$ cat config.mk
export PLATFORM = ihp-sg13g2
export DESIGN_NAME = taylor_trig_engine
export DESIGN_NICKNAME = d
export VERILOG_FILES = /design/src/rtl/taylor_trig_engine.sv
export SDC_FILE = /design/constraint.sdc
export NUM_CORES = 1
export LEC_CHECK = 0
export BUFFER_PORTS_ARGS = -buffer_cell sg13g2_buf_2
export CAP_MARGIN = 20
export CORE_AREA = 35 35 401 404
export CTS_CLUSTER_SIZE = 7
export DETAILED_ROUTE_END_ITERATION = 16
export DIE_AREA = 0 0 436 439
export PLACE_DENSITY = 0.5
export SETUP_SLACK_MARGIN = 0.2
export SLEW_MARGIN = 20
export SYNTH_ARGS = -nofsm -noshare
export SYNTH_HDL_FRONTEND = slang
export SYNTH_SLANG_ARGS = --single-unit
$ cat constraint.sdc
create_clock -name clk -period 5.9 [get_ports clk]
set_clock_uncertainty 0.1 [all_clocks]
set_input_delay 0.885 -clock clk [delete_from_list [all_inputs] [get_ports clk]]
set_output_delay 0.885 -clock clk [all_outputs]
set_load 0.02 [all_outputs]
$ cat src/rtl/taylor_trig_engine.sv
// Taylor-series cos/sin engine in signed fixed point. Terms are built by recurrence
// t_k = t_{k-1} * x^2 * c_k, with one ROM coefficient fetched per term.
module taylor_trig_engine #(
  parameter int unsigned W      = 16,
  parameter int unsigned FRAC   = 14,
  parameter int unsigned NTERMS = 8,
  localparam int unsigned AW    = $clog2(NTERMS) + 1
) (
  input  logic          clk,
  input  logic          rst,
  input  logic          start,
  input  logic          mode,
  input  logic [W-1:0]  x_in,
  input  logic [W-1:0]  thresh,
  output logic [AW-1:0] coef_addr,
  input  logic [W-1:0]  coef_data,
  output logic          busy,
  output logic          done,
  output logic [W-1:0]  result,
  output logic [AW-1:0] terms_used,
  output logic          ovf
);

  localparam int unsigned KW = AW - 1;
  localparam int unsigned TW = AW;

  localparam logic [2:0] StIdle = 3'd0;
  localparam logic [2:0] StSqr  = 3'd1;
  localparam logic [2:0] StMulX2 = 3'd2;
  localparam logic [2:0] StMulC = 3'd3;
  localparam logic [2:0] StAcc  = 3'd4;
  localparam logic [2:0] StDone = 3'd5;

  localparam logic [W-1:0] One  = W'(1) << FRAC;
  localparam logic [W-1:0] MinV = {1'b1, {(W-1){1'b0}}};
  localparam logic [W-1:0] MaxV = {1'b0, {(W-1){1'b1}}};

  logic [2:0]    state_q, state_d;
  logic          mode_q, mode_d;
  logic [W-1:0]  x_q, x_d;
  logic [W-1:0]  x2_q, x2_d;
  logic [W-1:0]  t_q, t_d;
  logic [W-1:0]  r_q, r_d;
  logic [KW-1:0] k_q, k_d;
  logic [AW-1:0] coef_addr_q, coef_addr_d;
  logic [TW-1:0] terms_q, terms_d;
  logic [W-1:0]  result_q, result_d;
  logic          ovf_q, ovf_d;

  logic [W-1:0]  mul_a, mul_b;
  logic [W:0]    mul_res;
  logic [W:0]    acc_res;
  logic [W-1:0]  t_abs;
  logic          stop;

  // Returns {saturated, value}: floor(a*b / 2^FRAC) clamped to W bits.
  function automatic logic [W:0] sat_mul(input logic [W-1:0] a, input logic [W-1:0] b);
    logic signed [2*W-1:0] p;
    p = $signed({{W{a[W-1]}}, a}) * $signed({{W{b[W-1]}}, b});
    p = p >>> FRAC;
    if (p[2*W-1:W-1] == '0 || p[2*W-1:W-1] == '1) begin
      return {1'b0, p[W-1:0]};
    end
    return {1'b1, p[2*W-1], {(W-1){~p[2*W-1]}}};
  endfunction

  function automatic logic [W:0] sat_add(input logic [W-1:0] a, input logic [W-1:0] b,
                                         input logic sub);
    logic [W:0] bx;
    logic [W:0] s;
    bx = {b[W-1], b};
    s  = {a[W-1], a} + (sub ? -bx : bx);
    if (s[W] == s[W-1]) begin
      return {1'b0, s[W-1:0]};
    end
    return {1'b1, s[W], {(W-1){~s[W]}}};
  endfunction

  // One shared multiplier; each state uses it for a single product.
  always_comb begin
    mul_a = t_q;
    mul_b = x2_q;
    unique case (state_q)
      StSqr:   begin mul_a = x_q; mul_b = x_q;      end
      StMulC:  begin mul_a = t_q; mul_b = coef_data; end
      default: begin mul_a = t_q; mul_b = x2_q;     end
    endcase
  end

  assign mul_res = sat_mul(mul_a, mul_b);
  assign acc_res = sat_add(r_q, t_q, k_q[0]);
  assign t_abs   = (t_q == MinV) ? MaxV : (t_q[W-1] ? -t_q : t_q);
  assign stop    = (k_q == KW'(NTERMS - 1)) || ((thresh != '0) && (t_abs < thresh));

  always_comb begin
    state_d     = state_q;
    mode_d      = mode_q;
    x_d         = x_q;
    x2_d        = x2_q;
    t_d         = t_q;
    r_d         = r_q;
    k_d         = k_q;
    coef_addr_d = coef_addr_q;
    terms_d     = terms_q;
    result_d    = result_q;
    ovf_d       = ovf_q;
    case (state_q)
      StIdle: begin
        if (start) begin
          x_d     = x_in;
          mode_d  = mode;
          ovf_d   = 1'b0;
          state_d = StSqr;
        end
      end
      StSqr: begin
        x2_d    = mul_res[W-1:0];
        ovf_d   = ovf_q | mul_res[W];
        k_d     = KW'(1);
        r_d     = mode_q ? x_q : One;
        t_d     = mode_q ? x_q : One;
        terms_d = TW'(1);
        state_d = StMulX2;
      end
      StMulX2: begin
        t_d         = mul_res[W-1:0];
        ovf_d       = ovf_q | mul_res[W];
        coef_addr_d = {mode_q, k_q};
        state_d     = StMulC;
      end
      StMulC: begin
        t_d     = mul_res[W-1:0];
        ovf_d   = ovf_q | mul_res[W];
        state_d = StAcc;
      end
      StAcc: begin
        r_d     = acc_res[W-1:0];
        ovf_d   = ovf_q | acc_res[W];
        terms_d = TW'(k_q) + TW'(1);
        if (stop) begin
          result_d = acc_res[W-1:0];
          state_d  = StDone;
        end else begin
          k_d     = k_q + KW'(1);
          state_d = StMulX2;
        end
      end
      StDone:  state_d = StIdle;
      default: state_d = StIdle;
    endcase
  end

  always_ff @(posedge clk or negedge rst) begin
    if (!rst) begin
      state_q     <= StIdle;
      mode_q      <= 1'b0;
      x_q         <= '0;
      x2_q        <= '0;
      t_q         <= '0;
      r_q         <= '0;
      k_q         <= '0;
      coef_addr_q <= '0;
      terms_q     <= '0;
      result_q    <= '0;
      ovf_q       <= 1'b0;
    end else begin
      state_q     <= state_d;
      mode_q      <= mode_d;
      x_q         <= x_d;
      x2_q        <= x2_d;
      t_q         <= t_d;
      r_q         <= r_d;
      k_q         <= k_d;
      coef_addr_q <= coef_addr_d;
      terms_q     <= terms_d;
      result_q    <= result_d;
      ovf_q       <= ovf_d;
    end
  end

  assign busy       = (state_q != StIdle);
  assign done       = (state_q == StDone);
  assign coef_addr  = coef_addr_q;
  assign result     = result_q;
  assign terms_used = terms_q;
  assign ovf        = ovf_q;

endmodule

# After elaboration in Yosys (flattened, before gate mapping)
# Index checks and enable logic that the tools add are counted.
[word_totals]
reg_bits = 96
output_inout_bits = 27
[op_classes]
n_addsub = 5
n_mul = 1
n_lt_le_gt_ge = 1
eq_ne = 11
n_mux = 22
bitwise = 4
n_reduce_logical = 16
[ops]
columns = ["cell", "count"]
rows = [
  ["$pmux W16 S2", 3],
  ["$mux W17", 5],
  ["$mux W16", 4],
  ["$mul A16 B16 Y32", 1],
  ["$add A17 B17 Y17", 1],
  ["$eq A17 B17 Y1 const B", 1],
  ["$logic_not A17 Y1", 1],
  ["$neg A17 Y17", 1],
  ["$eq A16 B16 Y1 const B", 1],
  ["$lt A16 B16 Y1", 1],
  ["$neg A16 Y16", 1],
  ["$reduce_bool A16 Y1", 1],
  ["$pmux W3 S5", 1],
  ["$eq A3 B3 Y1 const B", 3],
  ["$mux W3", 3],
  ["$pmux W4 S2", 1],
  ["$reduce_and A2 Y1", 4],
  ["$eq A3 B2 Y1 const B", 2],
  ["$pmux W3 S2", 1],
  ["$reduce_bool A3 Y1", 2],
  ["$add A3 B1 Y4 const B", 1],
  ["$ne A2 B2 Y1 const B", 2],
  ["$reduce_bool A2 Y1", 2],
  ["$add A3 B1 Y3 const B", 1],
  ["11 further kinds", 16],
]

# Logic depth before layout (Yosys ltp)
# Gate-level depths: netlist (run 1).
[logic_depth]
ltp_word = 9
ltp_mapped = 41

# Least setup slack after synthesis (run 1)
# Ideal clock, no wire load.
[synth_path]
kind = "input to register"
startpoint = "input port coef_data[9]"
endpoint = "register t_q[3]"
arrival_ps = 4964
path_slack_ps = 709
stages = 35
n_path_buf = 9
path_cell_list = "mux2_1 > mux2_1 > buf_2 > buf_4 > o21ai_1 > xor2_1 > xor2_1 > xnor2_1 > xnor2_1 > buf_2 > or4_1 > and4_1 > buf_8 > a221oi_1 > nor4_2 > mux2_1 > a22oi_1 > nand2_1 > o21ai_1 > a221oi_1 > o21ai_1 > buf_4 > o21ai_1 > buf_4 > a22oi_1 > buf_8 > o21ai_1 > and3_1 > o21ai_1 > xor2_1 > buf_8 > buf_16 > mux2_2 > nand2b_1 > a22oi_1"
[synth_via]
elab_chain_cells = 7
elab_cells_between_ends = 10
classes_between = "mul (1); eq/ne (1); mux (5); bitwise (1); reduce/logical (2)"
[synth_rtl]
columns = ["item", "line_no", "text"]
rows = [
  ["start, declared", "16", "input logic [W-1:0] coef_data,"],
  ["$pmux W16 S2 (*)", "83", "unique case (state_q)"],
  ["$mul A16 B16 Y32 (*)", "59", "p = $signed({{W{a[W-1]}}, a}) * $signed({{W{b[W-1]}}, b});"],
  ["$eq A17 B17 Y1 or $logic_not A17 Y1 (tied branches)", "61", "if (p[2*W-1:W-1] == '0 || p[2*W-1:W-1] == '1) begin"],
  ["$logic_or A1 B1 Y1", "61", ""],
  ["$mux W1", "61", ""],
  ["$mux W17 (*)", "64", "return {1'b1, p[2*W-1], {(W-1){~p[2*W-1]}}};"],
  ["$pmux W16 S2 (*)", "107", "case (state_q)"],
  ["end signal, assigned", "171", "t_q <= t_d;"],
  ["end, declared", "42", "logic [W-1:0] t_q, t_d;"],
]
# Every way passes the cells marked *; elsewhere a longest branch is shown, timed or not. The select of a mux whose other input is x is not followed.
# A chain may end at the register's enable or synchronous reset.

# Worst setup path after layout (run 1)
[layout_path]
startpoint = "input port coef_data[6]"
endpoint = "register t_q[2]"
# Same word-level chain as after synthesis.

==> impl_metrics.json, run 1 <==
{
  "die_h_um": 439,
  "mostFrequentLayoutCells": "513 x o21ai_1, 395 x xnor2_1, 371 x nand2_1",
  "crit_arrival_ns": 5.47,
  "path_class": "input pin to flip-flop",
  "core_area_um2": 133000,
  "ys_seq_area_share_pct": 11.8,
  "cts.clk_slew.worst_paths_ns": 0.03,
  "finish.utilization_pct": 30.8,
  "fmax_mhz": 182,
  "finalSetupTns_ns": 0,
  "initial_core_util_pct": 30.1,
  "finalSetupViolations": 0,
  "worstPathRequired_ns": 5.88,
  "antenna_left": 0,
  "stdcell_count": 3609,
  "viasPerCell": 6.72,
  "synthesis.area_um2": 39900,
  "num_vias": 24300,
  "num_rows": 96,
  "drv_fanout": 1,
  "cts_sinks": 96,
  "syn2layout_area_growth_pct": 2.27,
  "hold_viol_final": 0,
  "slew_viol_final": 0,
  "firstDrtPassIters": 4,
  "tightest_slew_ns": 0.566,
  "cp_common_cell": "o21ai_1",
  "final_common_cell": "o21ai_1",
  "status": "finished with violations",
  "crit_slowest_cell": "xnor2_1",
  "ys_types": 40,
  "tritoncts": "done",
  "rsz0062_at_grt": "false",
  "synthCells": 3520,
  "final.period_utilization_pct": 93.0,
  "overflow": 0,
  "dp_cells": 3479,
  "drive_gt1_share_pct": 6.90,
  "hold_path.class": "flip-flop to flip-flop",
  "grt_max_degree": 17,
  "dieArea_um2": 191000,
  "max_stage_delay_ns": 0.35,
  "layout_min_cycle_time_ns": 5.49,
  "tapCellCount": 0,
  "drc": 0,
  "cts_root_buf": "buf_16",
  "slew_headroom_pct": 77.4,
  "drt_wl_total_um": 114000,
  "start_kind": "input pin",
  "dp_hpwl_um": 95500,
  "drtIter0Drc": 1472,
  "synth_warnings": 1,
  "synth_seq_cells": 96,
  "die_x_um": 436,
  "final_net_count": 3663,
  "max-cap-violations": 0,
  "grt_usage_pct": 7.38,
  "end_kind": "flip-flop",
  "grt_pass1_wl_um": 165000,
  "antenna_cells": 0,
  "violations": "max-fanout violations",
  "htreeDepth": 4,
  "antenna_found_initial": 0,
  "wl_per_cell_um": 31.6,
  "syn_avg_cell_area_um2": 11.3,
  "num_io_pins": 79,
  "grt_pass1_vias": 22900,
  "gp_congestion": 0.529,
  "max-clock-path-buffers": 2,
  "synth_nets": 3572,
  "clk_latency_ns": 0.22,
  "io_buffer_count": 78,
  "worstPathMaxFanout": 8,
  "cts_inserted_buffers": 17
}
## metal layers
layer   routed length (µm)  share of wire [%]  track usage (%)
Metal5                  58              0.051                0
Metal4                5610                4.9            0.120
Metal2               56400                 49             17.6
Metal3               51900                 46             12.3
## Yosys cell counts
cell,instances,share of area [%]
xnor2_1,395,14
nand2b_2,2,0.073
buf_4,41,1.5
a21oi_2,7,0.25
nor4_1,18,0.49
dfrbpq_1,96,12
a221oi_1,51,1.9
nand3b_1,13,0.41
or4_1,12,0.44
and4_1,22,0.80
and3_1,32,1.0
nand3_1,94,2.1
nor3_2,2,0.082
and2_1,85,1.9
inv_1,77,1.0
or2_2,1,0.027
mux2_1,102,4.6
nand2_2,3,0.082
buf_8,22,1.3
mux2_2,3,0.15
or2_1,70,1.6
nand4_1,63,1.7
and3_2,4,0.13
nand2b_1,61,1.4
mux4_1,1,0.095
a21o_1,88,2.8
nor2_1,266,4.8
nor2_2,4,0.11
nor4_2,2,0.11
buf_1,290,5.3
or3_1,33,1.0
xor2_1,133,4.8
nor2b_1,34,0.77
a22oi_1,124,3.4
o21ai_1,513,12
buf_2,76,1.7
buf_16,5,0.57
a21oi_1,242,5.5
nor3_1,59,1.3
nand2_1,374,6.8
## worst max-delay path: cells and delay by family
kind | cells | cell delay, ns
mux | 4 | 0.71
xor+xnor | 5 | 0.99
simple gates | 3 | 0.31
compound gates | 13 | 1.62
buf+inv | 8 | 0.94
## cells by family after synthesis
| group | Yosys count | synth area share (%) |
|---|---|---|
| compound gates | 1025 | 25.4 |
| xor+xnor | 528 | 19.2 |
| buf+inv | 511 | 11.4 |
| flops | 96 | 11.8 |
| mux | 106 | 4.88 |
| simple gates | 1254 | 27.3 |
## what timing repair did
action,in CTS,in global routing
pin swaps,3,85
setup buffers,2,111
hold buffers,0,0
setup endpoints to repair,29,33
resized for setup,1,56
## worst paths after layout
kind                            endpoint          start  slack [ns]  depth (start not counted)
min reg2reg                terms_used[0]  terms_used[0]        0.19                          2
max reg2reg                       t_q[2]     state_q[0]        0.55                         35
max                               t_q[2]   coef_data[6]        0.41                         33
min in group asynchronous        r_q[10]            rst        0.81                          1
min                        terms_used[0]  terms_used[0]        0.19                          2
max in group asynchronous       x2_q[15]            rst        4.08                          4
## metrics by stage
stage          instance area [µm²]  setup slack [ns]  hold slack [ns]
3_5_place_dp                 39000            0.0623            0.183
3_3_place_gp                 39000            0.0900            0.182
6_report                     40800             0.414            0.186
5_1_grt                      40800             0.146            0.203
2_1_floorplan                39900             0.709            0.162
4_1_cts                      39800             0.212            0.191
## state kept, by name (all words and copies together), names as in the netlist
name        count
coef_addr       4
k_q             3
mode_q          1
ovf             1
r_q            16
result         16
state_q         3
t_q            16
terms_used      4
x2_q           16
x_q            16
## area by class of cell
| type | instances | area, µm² |
|---|---|---|
| fill | 9326 | 91900 |
| multi-input combinational | 2913 | 30800 |
| sequential | 96 | 4710 |
| timing repair buffer | 506 | 4150 |
| clock buffer | 17 | 771 |
| inverter | 77 | 419 |
Power of run 1 is left out: the tool's default activity adds up to more than one toggle a clock period on the data nets, which glitch-free logic cannot reach.
==> inputs of run 2 (changes only) <==
--- a/config.mk
+++ b/config.mk
@@ -12,8 +12,8 @@
 export DETAILED_ROUTE_END_ITERATION = 16
 export DIE_AREA = 0 0 436 439
 export PLACE_DENSITY = 0.5
+export RECOVER_POWER = 50
 export SETUP_SLACK_MARGIN = 0.2
-export SLEW_MARGIN = 20
 export SYNTH_ARGS = -nofsm -noshare
 export SYNTH_HDL_FRONTEND = slang
 export SYNTH_SLANG_ARGS = --single-unit
==> run 2 against run 1 <==
Against the previous run:
- the flow still finishes with violations (max-fanout violations)
- critical path depth up 1
- wire length about the same
- via count up 0.36%
- design area down 0.12%
- first-iteration DRC count up 6.5%
- core utilization about the same
- hold slack about the same
- final cell count unchanged
- die area unchanged
- register-to-register slack worse by 0.10 ns
- sequential share of layout area about the same
- global-route usage unchanged
- largest cell class unchanged
- highest routed layer unchanged
==> impl_metrics.json, run 2 (synthesized netlist as in run 1, its figures left out) <==
{
  "htreeDepth": 4,
  "die_x_um": 436,
  "drt-metal2-wl_um": 56500,
  "finalSetupViolations": 0,
  "crit_slowest_cell": "or4_1",
  "cts_root_buf": "buf_16",
  "clk_latency_ns": 0.22,
  "placed_area_um2": 39000,
  "cts_sinks": 96,
  "cts_inserted_buffers": 17,
  "layout_min_cycle_time_ns": 5.47,
  "wl_metal3_um": 51800,
  "hold_buffers": 0,
  "max_stage_delay_ns": 0.25,
  "firstDrtPassIters": 5,
  "rsz0062_at_grt": "false",
  "overflow": 0,
  "grt_usage_pct": 7.38,
  "viasPerCell": 6.75,
  "status": "finished with violations",
  "hold_path.class": "flip-flop to flip-flop",
  "grt_max_degree": 17,
  "dieArea_um2": 191000,
  "drv_fanout": 1,
  "crit_arrival_ns": 5.45,
  "num_vias": 24300,
  "fin_area_um2": 40800,
  "wl_per_cell_um": 31.6,
  "mostFrequentLayoutCells": "513 x o21ai_1, 395 x xnor2_1, 371 x nand2_1",
  "hold_viol_final": 0,
  "final_net_count": 3663,
  "finalSetupTns_ns": 0,
  "finish.utilization_pct": 30.7,
  "grt_pass1_vias": 22900,
  "worstPathMaxFanout": 8,
  "setup_slack_ns": 0.431,
  "fmax_mhz": 183,
  "path_class": "input pin to flip-flop",
  "drtIter0Drc": 1568,
  "cp_common_cell": "o21ai_1",
  "max-cap-violations": 0,
  "slew_viol_final": 0,
  "start_kind": "input pin",
  "antenna_found_initial": 0,
  "tapCellCount": 0,
  "final.period_utilization_pct": 92.7,
  "tightest_slew_ns": 0.584,
  "violations": "max-fanout violations",
  "num_rows": 96,
  "worstPathRequired_ns": 5.88,
  "antenna_cells": 0,
  "drc": 0,
  "grt_pass1_wl_um": 165000,
  "num_io_pins": 79,
  "initial_core_util_pct": 30.1,
  "preCtsSetupSlack_ns": 0.0623,
  "slew_headroom_pct": 76.7,
  "drive_gt1_share_pct": 6.15,
  "syn2layout_area_growth_pct": 2.14,
  "cts.clk_slew.worst_paths_ns": 0.02,
  "end_kind": "flip-flop",
  "wl_metal4_um": 5530,
  "tritoncts": "done",
  "dp_hpwl_um": 95500,
  "core_area_um2": 133000,
  "antenna_left": 0,
  "drt_wl_total_um": 114000,
  "gp_congestion": 0.529,
  "max-clock-path-buffers": 2,
  "final_common_cell": "o21ai_1",
  "io_buffer_count": 78,
  "die_h_um": 439
}
==> run 2: changes by cell type in the layout (fill, tap and decap cells not counted) <==
cell	previous run	this run
buf_1	338	364
buf_2	151	125
dfrbpq_1	94	95
dfrbpq_2	2	1
==> run 2: timing repair <==
action	4_1_cts	5_1_grt
setup buffers	2	111
setup endpoints to repair	29	33
pin swaps	3	85
resized for setup	1	56
==> run 2: critical path: cells and delay by family <==
kind                   cells  cell delay [ns]
buffers and inverters      8             0.91
AND/OR/NAND/NOR            7             0.89
XOR/XNOR                   5             0.89
AO/OA/AOI/OAI             10             1.17
multiplexers               4             0.71
==> run 2: worst paths after layout <==
check	start	slack, ns	end	cells after the start
min in group asynchronous	rst	0.88	r_q[10]	1
max reg2reg	state_q[1]	0.45	t_q[2]	36
min	x2_q[0]	0.19	x2_q[0]	2
max in group asynchronous	rst	4.01	x2_q[15]	4
min reg2reg	x2_q[0]	0.19	x2_q[0]	2
max	coef_data[8]	0.43	t_q[2]	34
==> run 2: area by class of cell <==
| cell class | count | area, µm² |
|---|---|---|
| Inverter | 77 | 419 |
| Clock buffer | 17 | 771 |
| Multi-Input combinational cell | 2913 | 30800 |
| Timing Repair Buffer | 506 | 4100 |
| Fill cell | 9337 | 91900 |
| Sequential cell | 96 | 4700 |
==> run 2: metrics by stage <==
| stage | cells | hold WS, ns |
|---|---|---|
| after detailed placement | 3479 | 0.183 |
| after global routing | 3609 | 0.200 |
| final | 3609 | 0.185 |
| after CTS | 3498 | 0.191 |
| after global placement | 3479 | 0.182 |
| after floorplan | 3520 | 0.162 |
==> run 2: metal layers <==
layer | up-vias | share of wire, % | GRT usage (%)
Metal1 | 12200 | - | -
Metal2 | 11400 | 50 | 17.6
Metal3 | 765 | 45 | 12.3
Metal4 | 16 | 4.9 | 0.120
Metal5 | - | 0.062 | 0
Power of run 2 is left out for the same reason.
